--- config.mk ---
export PLATFORM = ihp-sg13g2
export DESIGN_NAME = vector_mem_access
export DESIGN_NICKNAME = d
export VERILOG_FILES = /design/src/rtl/vector_mem_access.sv
export SDC_FILE = /design/constraint.sdc
export NUM_CORES = 1
export LEC_CHECK = 0
export ABC_AREA = 1
export BUFFER_PORTS_ARGS = -buffer_cell sg13g2_buf_4
export CORE_ASPECT_RATIO = 1.2
export CORE_MARGIN = 30
export CORE_UTILIZATION = 44
export DETAILED_ROUTE_END_ITERATION = 16
export HOLD_SLACK_MARGIN = 0.06
export PLACE_DENSITY_LB_ADDON = 0.3
export SLEW_MARGIN = 0
export SYNTH_ARGS = -nofsm -noshare
export SYNTH_HDL_FRONTEND = slang
export SYNTH_SLANG_ARGS = --single-unit
export TNS_END_PERCENT = 1
--- constraint.sdc ---
create_clock -name clk -period 1.9 [get_ports clk]
set_input_delay 0.285 -clock clk [delete_from_list [all_inputs] [get_ports clk]]
set_output_delay 0.285 -clock clk [all_outputs]
set_load 0.02 [all_outputs]
--- src/rtl/vector_mem_access.sv ---
// Memory-stage access unit: scalar pass-through plus multi-beat vector load/store sequencing.
// Optional feature: define VMEM_ALIGN_CHECK_EN to suppress misaligned accesses instead of masking addr[1:0].
module vector_mem_access #(
    parameter int N     = 32,
    parameter int V     = 256,
    parameter int BEATS = V / N
) (
    input  logic         clk,
    input  logic         rst,
    input  logic         MemWriteM,
    input  logic         MemtoRegM,
    input  logic         MemDataVM,
    input  logic [N-1:0] ALUResultM,
    input  logic [N-1:0] WriteDataM,
    input  logic [V-1:0] WriteDataVM,
    output logic [N-1:0] mem_addr,
    output logic         mem_we,
    output logic [N-1:0] mem_wdata,
    input  logic [N-1:0] mem_rdata,
    output logic [N-1:0] ReadDataM,
    output logic [V-1:0] ReadDataVM,
    output logic         stall_req,
    output logic         misalign_err
);
    localparam int BW = (BEATS > 1) ? $clog2(BEATS) : 1;
    localparam logic [BW-1:0] LAST = BW'(BEATS - 1);

    typedef enum logic [2:0] {IDLE, VSTORE, VLOAD, VDRAIN, DONE} state_t;

    state_t        state_q, state_d;
    logic [BW-1:0] beat_q, beat_d;
    logic [V-1:0]  rdv_q;
    logic [N-1:0]  addr_raw;
    logic [BW-1:0] cap_idx;
    logic          vec_op, bad_align;

    assign vec_op = MemDataVM & (MemWriteM | MemtoRegM);
`ifdef VMEM_ALIGN_CHECK_EN
    assign bad_align = (MemWriteM | MemtoRegM) & (|ALUResultM[1:0]);
`else
    assign bad_align = 1'b0;
`endif
    // Beat addresses step by one 32-bit word and wrap modulo 2^N.
    assign addr_raw = ALUResultM + {{(N-BW-2){1'b0}}, beat_q, 2'b00};
`ifdef VMEM_ALIGN_CHECK_EN
    assign mem_addr = addr_raw;
`else
    assign mem_addr = {addr_raw[N-1:2], 2'b00};
`endif

    always_comb begin
        state_d      = state_q;
        beat_d       = beat_q;
        stall_req    = 1'b0;
        mem_we       = 1'b0;
        mem_wdata    = WriteDataM;
        misalign_err = 1'b0;
        case (state_q)
            IDLE: begin
                if (bad_align) begin
                    misalign_err = 1'b1;
                end else if (vec_op) begin
                    stall_req = 1'b1;
                    beat_d    = BW'(1);
                    mem_we    = MemWriteM;
                    mem_wdata = WriteDataVM[N*beat_q +: N];
                    state_d   = MemWriteM ? VSTORE : VLOAD;
                end else begin
                    mem_we = MemWriteM;
                end
            end
            VSTORE: begin
                stall_req = 1'b1;
                mem_we    = 1'b1;
                mem_wdata = WriteDataVM[N*beat_q +: N];
                beat_d    = beat_q + BW'(1);
                if (beat_q == LAST) begin
                    beat_d  = '0;
                    state_d = DONE;
                end
            end
            VLOAD: begin
                stall_req = 1'b1;
                beat_d    = beat_q + BW'(1);
                if (beat_q == LAST) begin
                    beat_d  = '0;
                    state_d = VDRAIN;
                end
            end
            VDRAIN: begin
                stall_req = 1'b1;
                state_d   = DONE;
            end
            DONE:    state_d = IDLE;
            default: state_d = IDLE;
        endcase
    end

    // Read data lags issue by one cycle, so VLOAD stores the previous beat's word.
    assign cap_idx = beat_q - BW'(1);

    always_ff @(posedge clk) begin
        if (rst) begin
            state_q <= IDLE;
            beat_q  <= '0;
            rdv_q   <= '0;
        end else begin
            state_q <= state_d;
            beat_q  <= beat_d;
            if (state_q == VLOAD)
                rdv_q[N*cap_idx +: N] <= mem_rdata;
            else if (state_q == VDRAIN)
                rdv_q[V-N +: N] <= mem_rdata;
        end
    end

    assign ReadDataVM = rdv_q;
    assign ReadDataM  = mem_rdata;
endmodule

==> flow_summary.yaml, run 1 <==
cts:
  clk_latency_ns: 0.30
  cts_made_buffers: 42
  cts_root_buf: "buf_8"
  htree_levels: 3
  cts_buffer_depth: 3
  cts_tree: "built"
  postCtsSetupRepairBufs: 0
  postCtsHoldBufs: 0
  clock_sinks: 262
  clk_pin_slew_worst_paths_ns: 0.03
sta:
  max-slew-margin-rel_pct: 86.67
  fanout_violations: 0
  setup_ws_ns: -0.4238
  hold_viol_final: 0
  min_period_ns: 2.324
  finalCritPeriodShare_pct: 122.3
  rsz0062_at_grt: "true"
  setup_violations: 41
  tightest_slew_ns: 0.3342
  hold_slack_ns: 0.1490
  skew_ns: 0.006534
  fmax_mhz: 430.3
  final_max_slew_viol_count: 0
outcome:
  violations: "negative setup slack"
  status: "complete, but fails checks"
power:
  leakagePower_nw: 1391
  vdd_drop_max_uv: 7431
  power_density_nw_per_um2: 465.4
min_path:
  worstHoldStart: "rst"
  hold_class: "input pin to flop"
detailed_routing:
  routed_via_density: 5.604
  via_count: 15810
  drt_pre_antenna_iters: 4
  drc: 0
  wl_um: 100700
  wire_per_inst_um: 35.71
  drt_iter0_markers: 1177
  ant_nets: 0
place:
  io_buffers: 706
  place_area_um2: 37910
  place.gp.congestion: 0.7131
  dp.final_hpwl_um: 86750
yosys:
  avgSynthCellArea_um2: 14.35
  synth_common_cells: "a21oi_1 (328), inv_1 (282), o21ai_1 (276)"
  seq_area_frac_synth_pct: 51.35
  synth_flop_cell: "dfrbpq_1"
  syn_area_um2: 25000
  yosys_warnings: 1
  synth_area_leader_cell: "dfrbpq_1"
  synth_top_area_share_pct: 51.35
  synth.most_common_cell: "a21oi_1"
  syn_inst: 1742
  synth.area.top_cells: "dfrbpq_1 (51%), a21oi_1 (12%), o21ai_1 (10%), inv_1 (6.1%), buf_1 (5.6%)"
  synthDistinctLibCells: 30
  ys_seq_elements: 262
global_route:
  first_global_vias: 15750
  grt_overflow_total: 0
  metal2_usage_pct: 33.85
  grt_start_max_net_pins: 9
  track_usage_pct: 14.43
  grt_pass1_wl_um: 138600
  metal3_usage_pct: 23.45
  grt-busiest-layer: "Metal2"
  grtUsagemetal4_pct: 1.529
  antenna_found_initial: 0
setup_path:
  slowest_delay_ns: 0.18
  critPathBufInv: 2
  cp.required_ns: 1.62
  crit_path_cell_trace: "nand2_2 -> o21ai_1 -> nand2_2 -> nand2_2 -> nand4_1 -> buf_1 -> nor3_2 -> nand4_1 -> nor3_2 -> nand4_1 -> nor3_1 -> nand3_1 -> nand2_1 -> buf_4"
  start_kind: "flop"
  critical-path-top-delay-family: "simple AND/OR/NAND/NOR gates"
  crit_path_start: "beat_q[0]"
  r2r-start: "beat_q[0]"
  cp.arrival_ns: 2.04
  end_kind: "output pin"
  cp_max_fo: 3
  crit_type: "flop to output pin"
  cp_slowest_cell: "dfrbpq_2"
flow_run:
  drv_cap: 0
floorplan:
  initial_core_util_pct: 44.17
  dieHeight_um: 321.1
  tap_cells: 0
  dieArea_um2: 89130
  core_region_area_um2: 56590
  fp-row-count: 69
  die_width_um: 277.6
  pin_count: 712
finish:
  n_antenna_cell: 0
  drive_above_1_share_pct: 30.06
  stdcell_area_um2: 40000
  final_nets: 3172
  area_growth_pct: 60.04
==> stage by stage <==
step | TNS (ns) | util, % | instances | worst slack, ns | total power, mW
3_5_place_dp | -2.373 | 66.99 | 2771 | -0.2535 | 13.51
5_1_grt | -13.65 | 70.69 | 2821 | -0.5679 | 19.25
2_1_floorplan | -0.7355 | - | 2005 | -0.1405 | 10.61
3_3_place_gp | -1.714 | 66.96 | 2769 | -0.1987 | 13.42
4_1_cts | -6.359 | 70.65 | 2821 | -0.4032 | 18.58
6_report | -5.595 | 70.69 | 2821 | -0.4238 | 18.62
==> cells in the final DEF, fill, tap and decap left out, types with 40 or more instances in the layout <==
cell type / n
buf_4: 715
a21oi_1: 327
inv_1: 280
o21ai_1: 276
tiehi: 262
dfrbpq_1: 258
buf_1: 193
nand2_1: 133
nand3_1: 106
a22oi_1: 51
buf_16: 40
buf_2: 40
==> per-layer routing <==
layer | wire (µm) | vias up
Metal3 | 46510 | 629
Metal5 | 12 | -
Metal2 | 48260 | 7335
Metal1 | - | 7840
Metal4 | 5951 | 6
==> flip-flops by register name, indices dropped and copies added, names as in the netlist <==
signal and cells:
beat_q 3, state_q 3, ReadDataVM 256
==> worst paths after layout <==
check,end,slack (ns),depth (start not counted)
worst max-delay path,mem_addr[31],-0.42,14
worst min-delay path,ReadDataVM[126],0.15,2
worst max register to register,ReadDataVM[140],0.18,9
worst min register to register,ReadDataVM[87],0.29,2
==> kinds of logic after synthesis <==
kind of cell           count (synthesis)  synth area share (%)
AND/OR/NAND/NOR                      314                 10.72
AO/OA/AOI/OAI                        662                 24.54
other                                  2               0.05808
buffers and inverters                480                 12.05
flip-flops                           262                 51.35
XOR/XNOR                              22                 1.278
==> power by group <==
group	total [mW]	internal (mW)	switching (mW)
Clock	5.08	3.39	1.68
Combinational	5.34	2.31	3.03
Sequential	8.20	8.05	0.157
==> cell type report <==
cell class,instances,area (µm²)
clock buffers,49,2027
clock inverters,1,7.258
fillers,2646,16590
inverters,283,1550
multi-input cells,998,9157
flip-flops and latches,262,12840
tie cells,265,1923
repair buffers,963,12500
==> what timing repair did <==
item | CTS | global route
pin swaps | 2 | 0
setup endpoints to repair | 50 | 55
gates resized for setup | 14 | 9
No activity file was read; power rests on OpenSTA's default activity.
==> run 2, diff against run 1 <==
Settings changed: REMOVE_ABC_BUFFERS from default to 1.
==> flow_summary.yaml, run 2 (same netlist as run 1, synthesis figures left out) <==
setup_path:
  cp.required_ns: 1.62
  cp.arrival_ns: 2.12
  cp_max_fo: 3
  end_kind: "output pin"
  crit_type: "flop to output pin"
  start_kind: "flop"
outcome:
  violations: "negative setup slack"
  status: "complete, but fails checks"
sta:
  tns_ns: -8.315
  fanout_violations: 0
  setup_violations: 49
  skew_ns: 0.007199
  rsz0062_at_grt: "true"
  min_period_ns: 2.407
  hold_viol_final: 0
  fmax_mhz: 415.4
  tightest_slew_ns: 0.3036
  final_max_slew_viol_count: 0
  setup_ws_ns: -0.5072
  max-slew-margin-rel_pct: 87.89
  finalCritPeriodShare_pct: 126.7
place:
  place.gp.congestion: 0.7300
  dp.final_hpwl_um: 83480
  io_buffers: 706
cts:
  clk_latency_ns: 0.30
  clk_pin_slew_worst_paths_ns: 0.03
  cts_root_buf: "buf_8"
  clock_sinks: 262
  postCtsHoldBufs: 0
  cts_made_buffers: 42
  cts_buffer_depth: 3
  cts_tree: "built"
  htree_levels: 3
flow_run:
  drv_cap: 0
power:
  power_density_nw_per_um2: 466.6
  vdd_drop_max_uv: 6474
  leakagePower_nw: 1389
finish:
  n_antenna_cell: 0
  layout_commonest_cell: "buf_4"
  final_core_utilization_pct: 70.60
  final_nets: 3167
  regArea_um2: 12840
  area_growth_pct: 59.84
  drive_above_1_share_pct: 29.94
  multi_input_area_um2: 9170
  largest_reg_flops: 256
  fillerInstances: 2667
  final_cell_mix: "buf_4 (713), a21oi_1 (326), inv_1 (280)"
global_route:
  track_usage_pct: 13.96
  grt_start_max_net_pins: 9
  grt_overflow_total: 0
  grt_pass1_wl_um: 135900
  antenna_found_initial: 0
  first_global_vias: 15790
floorplan:
  tap_cells: 0
  dieArea_um2: 89130
  initial_core_util_pct: 44.17
  fp-row-count: 69
  die_width_um: 277.6
  core_region_area_um2: 56590
  dieHeight_um: 321.1
  pin_count: 712
detailed_routing:
  drc: 0
  via_count: 15920
  wire_per_inst_um: 34.74
  routed_via_density: 5.652
  drt_iter0_markers: 1098
  drt_pre_antenna_iters: 5
  ant_nets: 0
  wl_um: 97840
min_path:
  hold_class: "input pin to flop"
run 2: cell count changes in the layout (fill, tap and decap cells not counted), moves of 2 or more:
cell | previous run | this run
buf_2 | 40 | 37
buf_4 | 715 | 713
dfrbpq_1 | 258 | 260
dfrbpq_2 | 4 | 2
run 2: critical path, stage by stage (launching register included):
cell	delay [ns]
dfrbpq_2	0.20
nor2_2	0.05
o21ai_1	0.16
nand2_2	0.09
nand2_2	0.04
nand4_1	0.13
buf_2	0.12
nor3_2	0.11
nand4_1	0.17
nor3_2	0.13
nand4_1	0.20
nor2_1	0.10
nand3_1	0.09
nand2_1	0.06
nand2_2	0.07
buf_8	0.09
run 2: metal layers:
layer   part of all wire [%]  vias up  wire [µm]  GRT usage, %
Metal5                  0.43        -        419        0.1280
Metal1                     -     7837          -             -
Metal3                    45      655      44210         22.21
Metal2                    49     7403      47590         33.24
Metal4                   5.7       22       5622         1.423
run 2: layout make-up:
class                      instances  area share [%]
multi-input combinational        998           22.95
sequential                       262           32.14
tie                              265           4.814
clock inverter                     1         0.01817
timing repair buffer             958           31.14
clock buffer                      49           5.073
inverter                         283           3.869
run 2: repair_timing:
action | CTS | global route
hold endpoints to repair | 0 | 0
endpoints found under the setup margin | 50 | 55
cloned | 0 | 0
resized for setup | 14 | 10
pin swaps | 0 | 11
setup buffers | 0 | 10
run 2: report_power, final:
part / internal, mW / switching, mW / total [mW]
combinational: 2.28 / 3.08 / 5.35
clock: 3.40 / 1.69 / 5.09
sequential: 8.04 / 0.156 / 8.20
total: 13.7 / 4.93 / 18.6
run 2: final timing paths:
kind / startpoint / to / slack, ns / cells past startpoint
min reg2reg: ReadDataVM[80] / ReadDataVM[80] / 0.29 / 2
max reg2reg: beat_q[2] / ReadDataVM[218] / 0.16 / 10
min: rst / ReadDataVM[190] / 0.14 / 2
max: beat_q[1] / mem_addr[31] / -0.51 / 15
run 2: through the flow:
| step | cells | total power, mW | setup WS (ns) | area [µm²] | hold WS (ns) |
|---|---|---|---|---|---|
| global route | 2816 | 19.23 | -0.6950 | 39950 | 0.1182 |
| finish | 2816 | 18.64 | -0.5072 | 39950 | 0.1418 |
| detailed placement | 2758 | 13.52 | -0.2327 | 37780 | 0.2804 |
| floorplan | 1808 | 10.57 | -2.026 | 25430 | 0.2752 |
| CTS | 2808 | 18.59 | -0.3918 | 39860 | 0.1288 |
| global placement | 2757 | 13.42 | -0.2105 | 37780 | 0.2771 |
==> run 3, diff against run 2 <==
==> constraint.sdc (replaced) <==
create_clock -name clk -period 1.9 [get_ports clk]
set_input_delay 0.285 -clock clk [delete_from_list [all_inputs] [get_ports clk]]
set_output_delay 0.285 -clock clk [all_outputs]
set_load 0.01 [all_outputs]
==> flow_summary.yaml, run 3 (same netlist as run 1, synthesis figures left out) <==
outcome:
  status: "complete, but fails checks"
  violations: "negative setup slack"
detailed_routing:
  wl_um: 98520
  via_count: 15910
  ant_nets: 0
  routed_via_density: 5.641
  drt_pre_antenna_iters: 5
  wire_per_inst_um: 34.93
  drt_iter0_markers: 1222
  drc: 0
global_route:
  grt_overflow_total: 0
  grt_start_max_net_pins: 9
  grt_pass1_wl_um: 136200
  first_global_vias: 15890
  track_usage_pct: 14.08
  antenna_found_initial: 0
sta:
  setup_violations: 45
  finalCritPeriodShare_pct: 120.7
  hold_slack_ns: 0.1418
  min_period_ns: 2.294
  fanout_violations: 0
  tightest_slew_ns: 0.2958
  fmax_mhz: 435.9
  hold_viol_final: 0
  final_max_slew_viol_count: 0
  max-slew-margin-rel_pct: 88.20
  setup_ws_ns: -0.3940
  rsz0062_at_grt: "true"
  skew_ns: 0.006652
finish:
  multi_input_area_um2: 9159
  final_nets: 3171
  layout_commonest_cell: "buf_4"
  n_antenna_cell: 0
  drive_above_1_share_pct: 30.18
  final_core_utilization_pct: 70.62
  regArea_um2: 12840
  area_growth_pct: 59.89
  final_cell_mix: "buf_4 (719), a21oi_1 (328), inv_1 (281)"
  fillerInstances: 2615
  largest_reg_flops: 256
cts:
  clk_latency_ns: 0.31
  cts_made_buffers: 42
  cts_tree: "built"
  clk_pin_slew_worst_paths_ns: 0.03
  htree_levels: 3
  clock_sinks: 262
  cts_buffer_depth: 3
  postCtsSetupRepairBufs: 0
  cts_root_buf: "buf_8"
setup_path:
  cp.required_ns: 1.62
  crit_path_cell_trace: "nor2_2 -> o21ai_1 -> nand2_2 -> nand2_2 -> nand4_1 -> buf_2 -> nor3_2 -> nand4_1 -> nor3_2 -> nand4_1 -> nor3_1 -> nand3_1 -> nand2_2 -> buf_4"
  slowest_delay_ns: 0.20
  start_kind: "flop"
  end_kind: "output pin"
  cp_max_fo: 3
  cp.arrival_ns: 2.01
  critPathBufInv: 2
  crit_type: "flop to output pin"
  cp_slowest_cell: "dfrbpq_2"
  critical-path-top-delay-family: "simple AND/OR/NAND/NOR gates"
floorplan:
  fp-row-count: 69
  tap_cells: 0
  die_width_um: 277.6
  pin_count: 712
  dieHeight_um: 321.1
  initial_core_util_pct: 44.17
  core_region_area_um2: 56590
  dieArea_um2: 89130
power:
  leakagePower_nw: 1394
  vdd_drop_max_uv: 7210
  power_mw: 18.23
  power_density_nw_per_um2: 456.2
place:
  dp.final_hpwl_um: 83990
  place.gp.congestion: 0.7287
  io_buffers: 706
flow_run:
  drv_cap: 0
min_path:
  hold_class: "input pin to flop"
-- run 3: per-stage QoR --
step / std cells / worst slack (ns) / cell area [µm²] / TNS, ns
final: 2820 / -0.3940 / 39960 / -6.038
after floorplan: 1808 / -2.026 / 25430 / -389.83
after global routing: 2820 / -0.5965 / 39960 / -14.89
after global placement: 2770 / -0.1799 / 37860 / -1.429
after CTS: 2820 / -0.3625 / 39920 / -8.192
after detailed placement: 2770 / -0.1995 / 37860 / -1.723
-- run 3: report_power, final --
part / total [mW] / internal [mW] / switching [mW]
logic: 4.96 / 2.24 / 2.71
registers: 8.20 / 8.04 / 0.155
clock network: 5.07 / 3.39 / 1.68
total: 18.2 / 13.7 / 4.55
-- run 3: layout make-up --
cell class	count	area share, %
multi-input cells	998	22.92
clock inverters	1	0.01816
repair buffers	962	31.18
clock buffers	49	5.071
flip-flops and latches	262	32.13
tie cells	265	4.812
inverters	283	3.873
-- run 3: worst paths after layout --
path	start	depth (start not counted)	to	slack [ns]
hold reg to reg	ReadDataVM[40]	2	ReadDataVM[40]	0.29
hold / removal	rst	2	ReadDataVM[190]	0.14
setup reg to reg	beat_q[2]	9	ReadDataVM[183]	0.24
setup / recovery	beat_q[1]	14	mem_addr[31]	-0.39
-- run 3: routing by layer --
| metal | wire (µm) | global-route usage [%] |
|---|---|---|
| Metal2 | 47300 | 32.99 |
| Metal3 | 44860 | 22.50 |
| Metal4 | 6218 | 1.954 |
| Metal5 | 136 | 0.05818 |
-- run 3: what timing repair did --
action	in CTS	in global routing
cloned	0	0
hold buffers	0	0
resized for setup	9	18
pin swaps	0	1
endpoints found under the setup margin	51	55
